===== config.mk =====
export PLATFORM = asap7
export DESIGN_NAME = qif_spike_rate_decoder
export DESIGN_NICKNAME = d
export VERILOG_FILES = /design/src/rtl/qif_pkg.sv /design/src/rtl/qif_sat_counter.sv /design/src/rtl/qif_spike_rate_decoder.sv
export SDC_FILE = /design/constraint.sdc
export NUM_CORES = 1
export LEC_CHECK = 0
export BUFFER_PORTS_ARGS = -buffer_cell BUFx2_ASAP7_75t_R
export CORE_ASPECT_RATIO = 1.2
export CORE_MARGIN = 1
export CORE_UTILIZATION = 55
export CORNER = TC
export CTS_CLUSTER_SIZE = 28
export DETAILED_ROUTE_END_ITERATION = 10
export PLACE_DENSITY = 0.79
export SLEW_MARGIN = 0
export SYNTH_ARGS = -nofsm -noshare
export SYNTH_HDL_FRONTEND = slang
export SYNTH_SLANG_ARGS = --single-unit

===== constraint.sdc =====
# times in ps, capacitances in fF
create_clock -name clk -period 350 [get_ports clk]
set_clock_uncertainty 5 [all_clocks]
set_input_delay 0 -clock clk [delete_from_list [all_inputs] [get_ports clk]]
set_output_delay 0 -clock clk [all_outputs]
set_load 2 [all_outputs]

===== src/rtl/qif_pkg.sv =====
// Shared definitions for the QIF neuron, synapse and spike-decoder blocks.
package qif_pkg;

  // Datapath width used across the QIF blocks.
  localparam int QIF_DATA_W = 8;

  // Default decoder widths, shared with the neuron and the synapse blocks.
  localparam int QIF_CNT_W  = 8;   // spike-rate counter width
  localparam int QIF_WIN_W  = 16;  // window-length width
  localparam int QIF_ISI_W  = 16;  // inter-spike-interval timer width

  // Spike-rate decoder states.
  typedef enum logic {
    IDLE  = 1'b0,
    COUNT = 1'b1
  } dec_state_e;

endpackage


===== src/rtl/qif_sat_counter.sv =====
// Saturating up-counter with clear, load-to-1 and a saturation flag.
// CLR_MAX selects whether clear and reset go to all-ones instead of zero,
// so the same block serves the rate counter and the ISI timer.
module qif_sat_counter #(
  parameter int W       = 8,
  parameter bit CLR_MAX = 1'b0
) (
  input  logic         clk,
  input  logic         rst_n,
  input  logic         clr_i,
  input  logic         load1_i,
  input  logic         inc_i,
  output logic [W-1:0] count_o,
  output logic         sat_o
);

  localparam logic [W-1:0] MAX_VAL = '1;
  localparam logic [W-1:0] CLR_VAL = CLR_MAX ? MAX_VAL : '0;
  localparam logic [W-1:0] ONE     = W'(1);

  logic [W-1:0] count_q;
  logic [W-1:0] count_d;

  assign sat_o   = (count_q == MAX_VAL);
  assign count_o = count_q;

  // Next count: clear wins over load-1, which wins over a saturating increment.
  always_comb begin
    count_d = count_q;
    if (clr_i) begin
      count_d = CLR_VAL;
    end else if (load1_i) begin
      count_d = ONE;
    end else if (inc_i && !sat_o) begin
      count_d = count_q + ONE;
    end
  end

  // Count register.
  always_ff @(posedge clk or negedge rst_n) begin
    if (!rst_n) begin
      count_q <= CLR_VAL;
    end else begin
      count_q <= count_d;
    end
  end

endmodule


===== src/rtl/qif_spike_rate_decoder.sv =====
// Receive side of the QIF spike interface: converts a 1-bit spike train into
// per-window spike counts plus the most recent inter-spike interval, and hands
// one result per window to a valid/ready consumer.
module qif_spike_rate_decoder
  import qif_pkg::*;
#(
  parameter int CNT_W = QIF_CNT_W,
  parameter int WIN_W = QIF_WIN_W,
  parameter int ISI_W = QIF_ISI_W
) (
  input  logic             clk,
  input  logic             rst_n,
  input  logic             en,
  input  logic             spike_in,
  input  logic [WIN_W-1:0] win_len,
  output logic [CNT_W-1:0] rate_out,
  output logic [ISI_W-1:0] isi_out,
  output logic             sat_out,
  output logic             out_valid,
  input  logic             out_ready,
  output logic             overrun
);

  localparam logic [WIN_W-1:0] WIN_ONE = WIN_W'(1);

  dec_state_e       state_q, state_d;
  logic             spike_q;
  logic [WIN_W-1:0] win_len_q, win_len_d;
  logic [WIN_W-1:0] win_cnt_q, win_cnt_d;
  logic [ISI_W-1:0] isi_last_q, isi_last_d;

  logic [CNT_W-1:0] rate_out_q, rate_out_d;
  logic [ISI_W-1:0] isi_out_q, isi_out_d;
  logic             sat_out_q, sat_out_d;
  logic             out_valid_q, out_valid_d;
  logic             overrun_q, overrun_d;

  logic             spike_edge;
  logic             counting;
  logic             edge_cnt;
  logic             win_close;
  logic             load_result;
  logic [WIN_W-1:0] win_len_eff;

  logic [CNT_W-1:0] rate_cnt;
  logic             rate_sat;
  logic             rate_bump;
  logic [CNT_W-1:0] rate_incl;
  logic             sat_incl;

  logic [ISI_W-1:0] isi_timer;
  logic             isi_timer_sat;
  logic [ISI_W-1:0] isi_now;
  logic [ISI_W-1:0] isi_incl;

  // A held-high level counts once: only the rising edge is a spike.
  assign spike_edge  = spike_in & ~spike_q;
  assign counting    = (state_q == COUNT) && en;
  assign edge_cnt    = counting && spike_edge;
  assign win_len_eff = (win_len == '0) ? WIN_ONE : win_len;
  assign win_close   = counting && (win_cnt_q == (win_len_q - WIN_ONE));

  // Closing-window values include whatever edge arrives on the close cycle.
  assign rate_bump = edge_cnt & ~rate_sat;
  assign rate_incl = rate_cnt + CNT_W'(rate_bump);
  assign sat_incl  = (rate_incl == '1);

  // A saturated timer at an edge means no earlier spike since enable, so the
  // interval is reported as 0 until a second edge arrives.
  assign isi_now  = isi_timer_sat ? '0 : isi_timer;
  assign isi_incl = edge_cnt ? isi_now : isi_last_q;

  // Spike counter for the current window; restarts at every close.
  qif_sat_counter #(
    .W       (CNT_W),
    .CLR_MAX (1'b0)
  ) u_rate_cnt (
    .clk     (clk),
    .rst_n   (rst_n),
    .clr_i   (!counting || win_close),
    .load1_i (1'b0),
    .inc_i   (edge_cnt),
    .count_o (rate_cnt),
    .sat_o   (rate_sat)
  );

  // Cycles since the last edge; runs across window boundaries.
  qif_sat_counter #(
    .W       (ISI_W),
    .CLR_MAX (1'b1)
  ) u_isi_timer (
    .clk     (clk),
    .rst_n   (rst_n),
    .clr_i   (!counting),
    .load1_i (edge_cnt),
    .inc_i   (counting),
    .count_o (isi_timer),
    .sat_o   (isi_timer_sat)
  );

  // Next state, window length/position and the retained interval.
  always_comb begin
    state_d    = state_q;
    win_len_d  = win_len_q;
    win_cnt_d  = win_cnt_q;
    isi_last_d = counting ? isi_incl : '0;
    case (state_q)
      IDLE: begin
        win_cnt_d = '0;
        if (en) begin
          state_d   = COUNT;
          win_len_d = win_len_eff;
        end
      end
      COUNT: begin
        if (!en) begin
          state_d   = IDLE;
          win_cnt_d = '0;
        end else if (win_close) begin
          win_cnt_d = '0;
          win_len_d = win_len_eff;
        end else begin
          win_cnt_d = win_cnt_q + WIN_ONE;
        end
      end
      default: state_d = IDLE;
    endcase
  end

  // Output register and handshake: a close only loads when the slot is free
  // or being drained this cycle; otherwise the result is dropped and flagged.
  always_comb begin
    load_result = win_close && (!out_valid_q || out_ready);
    out_valid_d = out_valid_q;
    rate_out_d  = rate_out_q;
    isi_out_d   = isi_out_q;
    sat_out_d   = sat_out_q;
    overrun_d   = overrun_q;
    if (out_valid_q && out_ready) begin
      out_valid_d = 1'b0;
    end
    if (load_result) begin
      out_valid_d = 1'b1;
      rate_out_d  = rate_incl;
      isi_out_d   = isi_incl;
      sat_out_d   = sat_incl;
    end
    if (state_q == IDLE) begin
      overrun_d = 1'b0;
    end else if (win_close && out_valid_q && !out_ready) begin
      overrun_d = 1'b1;
    end
  end

  // State and datapath registers.
  always_ff @(posedge clk or negedge rst_n) begin
    if (!rst_n) begin
      state_q     <= IDLE;
      spike_q     <= 1'b0;
      win_len_q   <= WIN_ONE;
      win_cnt_q   <= '0;
      isi_last_q  <= '0;
      rate_out_q  <= '0;
      isi_out_q   <= '0;
      sat_out_q   <= 1'b0;
      out_valid_q <= 1'b0;
      overrun_q   <= 1'b0;
    end else begin
      state_q     <= state_d;
      spike_q     <= spike_in;
      win_len_q   <= win_len_d;
      win_cnt_q   <= win_cnt_d;
      isi_last_q  <= isi_last_d;
      rate_out_q  <= rate_out_d;
      isi_out_q   <= isi_out_d;
      sat_out_q   <= sat_out_d;
      out_valid_q <= out_valid_d;
      overrun_q   <= overrun_d;
    end
  end

  assign rate_out  = rate_out_q;
  assign isi_out   = isi_out_q;
  assign sat_out   = sat_out_q;
  assign out_valid = out_valid_q;
  assign overrun   = overrun_q;

endmodule


; ---- Word-level counts from Yosys, hierarchy flattened
; Index checks and enable logic that the tools add are counted.
[totals]
mem_count = 0
rom_bits = 0
elab_cells = 72
latch_bits = 0
reg_bits = 101
inputBits = 21
mem_bits_rw = 0
[classes]
mul = 0
n_bitwise = 5
muxes = 21
eq_ne = 9
div = 0
reduce_logical = 20
add_sub_neg = 5
shift = 0
magnitude_cmp = 0
[op_table]
columns = operator, n
row1 = 16-bit two-way mux, 12
row2 = 16-bit case mux with 2 select lines, 2
row3 = 16-bit by 1-bit adder with 16-bit output (second input constant), 2
row4 = 16-bit == test, 1
row5 = 16-bit == test (second input constant), 1
row6 = 8-bit == test (second input constant), 2
row7 = 16-bit logical NOT, 1
row8 = 8-bit two-way mux, 2
row9 = 16-bit by 1-bit subtractor with 16-bit output (second input constant), 1
row10 = 1-bit logical AND, 9
row11 = 8-bit by 1-bit adder with 8-bit output, 1
row12 = 8-bit by 1-bit adder with 8-bit output (second input constant), 1
row13 = 1-bit logical NOT, 5
row14 = 1-bit two-way mux, 5
row15 = 2-bit by 1-bit inequality test with 1-bit output (second input constant), 2
row16 = 2-bit inequality test (second input constant), 2
row17 = 2-bit nonzero test, 2
row18 = 3-bit by 1-bit inequality test with 1-bit output (second input constant), 1
row19 = 1-bit NOT, 3
row20 = 3-bit AND reduction, 1
row21 = 1-bit bitwise AND, 2
row22 = 1-bit logical OR, 2

; ---- Longest topological paths before layout
[logic_depth]
word_depth = 7
mapped_depth = 10
depth_no_buf = 7

; ---- By module
; A second synthesis with hierarchy kept.
[hier_totals]
cells_unflattened = 625
area_unflattened_um2 = 87.844
[by_module_without_submodules]
columns = mod, area_per_inst_um2, seq_area_each_um2, instances, cells_per_inst
row1 = qif_spike_rate_decoder, 66.485, 29.189, 1, 471
row2 = qif_sat_counter at u_isi_timer, 14.755, 6.065, 1, 105
row3 = qif_sat_counter at u_rate_cnt, 6.605, 3.033, 1, 49

; ---- Worst setup path after synthesis
; No wires, ideal clock.
[synth_path]
path_type = flip-flop to flip-flop
startpoint = reg u_isi_timer.count_q[0], in the netlist u_isi_timer.count_o[0]
endpoint = reg u_isi_timer.count_q[14], in the netlist u_isi_timer.count_o[14]
required_time_ps = 326.4
arrival_time_ps = 374.1
stages_incl_launch_ff = 8
n_path_buf = 1
slack_ps = -47.7
path_cell_list = DFFASRHQNx1 > OR5x1 > OR5x1 > OR5x1 > NOR2x2 > AO21x2 > BUFx3 > OR2x2
[synth_between]
elab_chain_cells = 4
word_cells_on_any_way = 8
[synth_rtl]
columns = element, line_no
row1 = "start, declared", qif_sat_counter.sv:21  ; logic [W-1:0] count_q;
row2 = "start signal, assigned", qif_sat_counter.sv:44  ; count_q <= count_d;
row3 = 16-bit by 1-bit adder with 16-bit output / 16-bit == test (equally long branches), "qif_sat_counter.sv:35, qif_sat_counter.sv:24"
row4 = 16-bit two-way mux / 1-bit logical NOT (equally long branches), qif_sat_counter.sv:34  ; end else if (inc_i && !sat_o) begin
row5 = 16-bit two-way mux / 1-bit logical AND (equally long branches), "qif_sat_counter.sv:32, qif_sat_counter.sv:34"
row6 = 16-bit two-way mux / 3-bit by 1-bit inequality test with 1-bit output (equally long branches), --
; Several ways; a longest one is shown, not always the timed one. The select of a mux whose other input is x is not followed.
; A chain may end at the register's enable or synchronous reset.

; ---- Worst setup path in the final report
[layout_path]
startpoint = reg win_len_q[2]
endpoint = reg isi_out_q[4], in the netlist isi_out[4]
[layout_between]
elab_chain_cells = 4
[layout_rtl]
columns = element, line_no
row1 = "start, declared", qif_spike_rate_decoder.sv:28  ; logic [WIN_W-1:0] win_len_q, win_len_d;
row2 = "start signal, assigned", qif_spike_rate_decoder.sv:171  ; win_len_q <= win_len_d;
row3 = 16-bit by 1-bit subtractor with 16-bit output, qif_spike_rate_decoder.sv:61  ; assign win_close = counting && (win_cnt_q == (win_len_q - WIN_ONE));
row4 = 16-bit == test, qif_spike_rate_decoder.sv:61
row5 = 1-bit logical AND, qif_spike_rate_decoder.sv:61
row6 = 1-bit logical AND, qif_spike_rate_decoder.sv:133  ; load_result = win_close && (!out_valid_q || out_ready);
row7 = "end signal, assigned", qif_spike_rate_decoder.sv:175  ; isi_out_q <= isi_out_d;
row8 = "end, declared", qif_spike_rate_decoder.sv:33  ; logic [ISI_W-1:0] isi_out_q, isi_out_d;
; No other way between the ends.

==> qor.csv <==
stage,metric,value,unit
floorplan,die_w,13.1,µm
clock_network,numCtsBuffers,9,
setup_path,slowest_stage,DFFASRHQNx1,
global_route,overflow,0,
power_and_ir_drop,swShare,35.5,%
setup_path,path_cells,AND4x2 > BUFx6f > AND3x1 > AO32x1 > OAI22x1 > OR5x1 > BUFx3 > BUFx6f > NAND2x2 > OA21x2,
power_and_ir_drop,p_per_area,8110,nW/µm²
floorplan,start_util,56.6,%
sta,max_slew_margin,23.7,%
power_and_ir_drop,p_int,545,µW
sta,setup_slack,-36.1,ps
sta,maxSlewViolCount,0,
detailed_routing,dr_wl_m4,141,µm
setup_path,critical_path_buf_inv_count,3,
yosys,synthSimpleGateAreaFrac,22.7,%
yosys,synthAdderAreaFrac,0,%
cells_and_area,layout.filler_cells,704,
sta,grt_setup_unrepaired,yes,
power_and_ir_drop,combPwrFrac,39.2,%
cells_and_area,n_antenna_cell,0,
run,max_cap_violations,0,
detailed_routing,wl_per_cell,1.72,µm
detailed_routing,top_layer,M5,
place,dp_cells,808,
cells_and_area,fin_cells,905,
detailed_routing,drc,0,
floorplan,core_area,143,µm²
setup_path,critPathMaxStageDelay,67,ps
yosys,synth_xor_area_share,5.78,%
hold_path,worstHoldPathType,input pin to flop,
yosys,avgSynthCellArea,0.153,µm²
setup_path,crit_family,simple AND/OR/NAND/NOR gates,
yosys,netlist_area,80.8,µm²
cells_and_area,nets,825,
power_and_ir_drop,ir_worst_vdd,5.55,mV
clock_network,clk_pin_slew,33,ps
sta,tightest_slew,244,ps
sta,hold_violations,0,
cells_and_area,drive_above_1_share,43.5,%
clock_network,cts.sinks,101,
global_route,grtUsageTotal,9.93,%
detailed_routing,vias,5824,
yosys,synth-compound-area-share,18.2,%
sta,fin_crit,386,ps
floorplan,dieHeight,15.3,µm
power_and_ir_drop,p_sw,299,µW
power_and_ir_drop,power,844,µW
sta,max_freq,2.59,GHz
power_and_ir_drop,leakagePower,86.4,nW
detailed_routing,dr.pass1.iters,3,
cells_and_area,final_util,72.9,%
cells_and_area,seq_area,38.3,µm²
power_and_ir_drop,p_seq_share,37.4,%
power_and_ir_drop,p_clk_share,23.4,%
place,port_buffers,47,
clock_network,cts_tree,built,
setup_path,cp_max_fo,7,
floorplan,io-pin-count,48,
detailed_routing,ant_nets,0,
global_route,grt_pass1_vias,5637,
clock_network,clock_path_buffers,2,
yosys,yosysUniqueCellTypes,35,
setup_path,critPathArrivalTime,433,ps
yosys,synth_seq_cells,101,
detailed_routing,vias_per_cell,6.44,
cells_and_area,multiInputGateArea,38.3,µm²
detailed_routing,routed_wl,1560,µm
clock_network,cts_root_buf,BUFx4,
place,gp_congestion,0.551,
setup_path,crit_path_end_kind,flop,
yosys,synth_comb_area_leader,simple AND/OR/NAND/NOR gates,
floorplan,die_area,200,µm²
global_route,grt_first_pass_wirelength,2580,µm
sta,period_share,110,%
place,dp_hpwl,1070,µm
setup_path,worst-setup-path-type,flop to flop,
status,violations,negative setup slack,
setup_path,cp_data_required_time,397,ps
status,outcome,"finished, violations left",
detailed_routing,wl_m2,512,µm
setup_path,cp-start-kind,flop,
detailed_routing,wl_m3,872,µm
global_route,grt_max_degree,49,
floorplan,num_rows,48,
cells_and_area,area_growth,28.8,%
clock_network,clk_latency,69,ps
sta,setup_viol_count_final,67,
setup_path,path_common_cell,BUFx6f,
clock_network,h-tree-depth,3,
detailed_routing,drtIter0Drc,158,
yosys,yosys_warnings,1,
yosys,syn_inst,528,
yosys,synth_seq_area_share,47.4,%
cell usage after synthesis, drive strengths merged:
library cell	instances	area, µm²
NAND3	1	0.160
OAI22	1	0.146
BUF	26	2.22
INV	57	2.49
AO211	17	3.97
OR2	15	1.31
NAND2	44	3.85
AND5	1	0.117
AND4	7	0.729
AO22	3	0.394
XOR2	21	3.37
DFFASRHQN	101	38.3
AO21	13	1.21
AOI211	3	0.525
OR4	7	0.714
OA211	2	0.233
AOI21	3	0.350
TIEHI	1	0.0437
OR3	36	3.15
OR5	10	1.17
NOR2	8	0.758
OA21	43	4.39
AND2	29	2.54
NOR3	4	0.642
AO32	1	0.117
AND3	37	3.24
OAI21	29	3.38
XNOR2	8	1.30
repair_timing:
action | 4_1_cts | 5_1_grt
resized for setup | 6 | 14
pin swaps | 5 | 14
cloned | 2 | 1
setup buffers | 5 | 6
hold buffers | 67 | 0
setup endpoints to repair | 59 | 68
endpoints found under the hold margin | 85 | 0
sequential cells by signal, indices dropped and copies added, names as in the netlist:
register / count
sat_out: 1
isi_last_q: 16
win_len_q: 16
u_isi_timer.count_o: 16
rate_out: 8
isi_out: 16
u_rate_cnt.count_o: 8
win_cnt_q: 16
overrun: 1
state_q: 1
spike_q: 1
out_valid: 1
per-layer routing:
metal,up-vias,global-route usage [%]
M4,35,2.47
M6,0,0
M1,2235,-
M7,-,0
M5,0,2.44
M2,3245,20.7
M3,309,22.4
placed cells by master, fill, tap and decap left out, types with 15 or more instances in the layout:
cell           n
BUFx3         63
NAND2x1       42
AO211x2       17
OR2x2         15
OAI21x1       29
AND3x1        37
DFFASRHQNx1  101
BUFx2        113
OR3x1         36
OA21x2        43
XOR2x2        21
AND2x2        26
TIEHIx1      101
INVx1         57
final timing paths:
path                       slack [ps]                       to         start  depth (start not counted)
setup / recovery                  -36               isi_out[4]  win_len_q[2]                         10
setup reg to reg                  -36               isi_out[4]  win_len_q[2]                         10
min in group asynchronous           7               isi_out[8]         rst_n                          6
max in group asynchronous         186  u_isi_timer.count_o[15]         rst_n                          6
hold reg to reg                    64               isi_out[6]    isi_out[6]                          2
hold / removal                      2                  overrun     out_ready                          6
power groups by stage:
stage                     sequential (mW)  combinational [mW]  clock (mW)
after detailed placement            0.325               0.307           0
after CTS                           0.315               0.321       0.198
final                               0.316               0.331       0.198
after global placement              0.323               0.302           0
after floorplan                     0.330               0.229           0
after global routing                0.318               0.343       0.208
kinds of logic (layout without fill, tap and decap cells):
kind of cell / after synthesis / in the layout
simple gates: 199 / 200
compound gates: 115 / 115
flops: 101 / 101
buf+inv: 83 / 263
xor+xnor: 29 / 29
other cells: 1 / 101
through the flow:
step	worst slack, ps	cell area [µm²]	hold slack, ps	setup TNS (ps)
after detailed placement	-29.5	95.2	3.38	-1151
after global routing	-40.3	104	0.236	-2151
after CTS	-32.7	103	0.783	-1516
after floorplan	-40.2	85.9	-31.7	-2010
after global placement	-21.3	95.2	3.25	-811
final	-36.1	104	1.72	-1779
worst register-to-register path: cells and delay by family (launching register included):
family | cells | stage delay [ps]
AO/OA/AOI/OAI | 3 | 72
buffers and inverters | 3 | 77
flip-flops | 1 | 67
AND/OR/NAND/NOR | 4 | 149
layout make-up:
class | count | share of cell area, %
clock buffer | 10 | 1.08
tie | 101 | 4.24
multi-input combinational | 344 | 36.8
inverter | 57 | 2.40
sequential | 101 | 36.8
clock inverter | 6 | 0.813
tap | 96 | 2.69
timing repair buffer | 190 | 15.2
(Power assumes the default switching activity.)
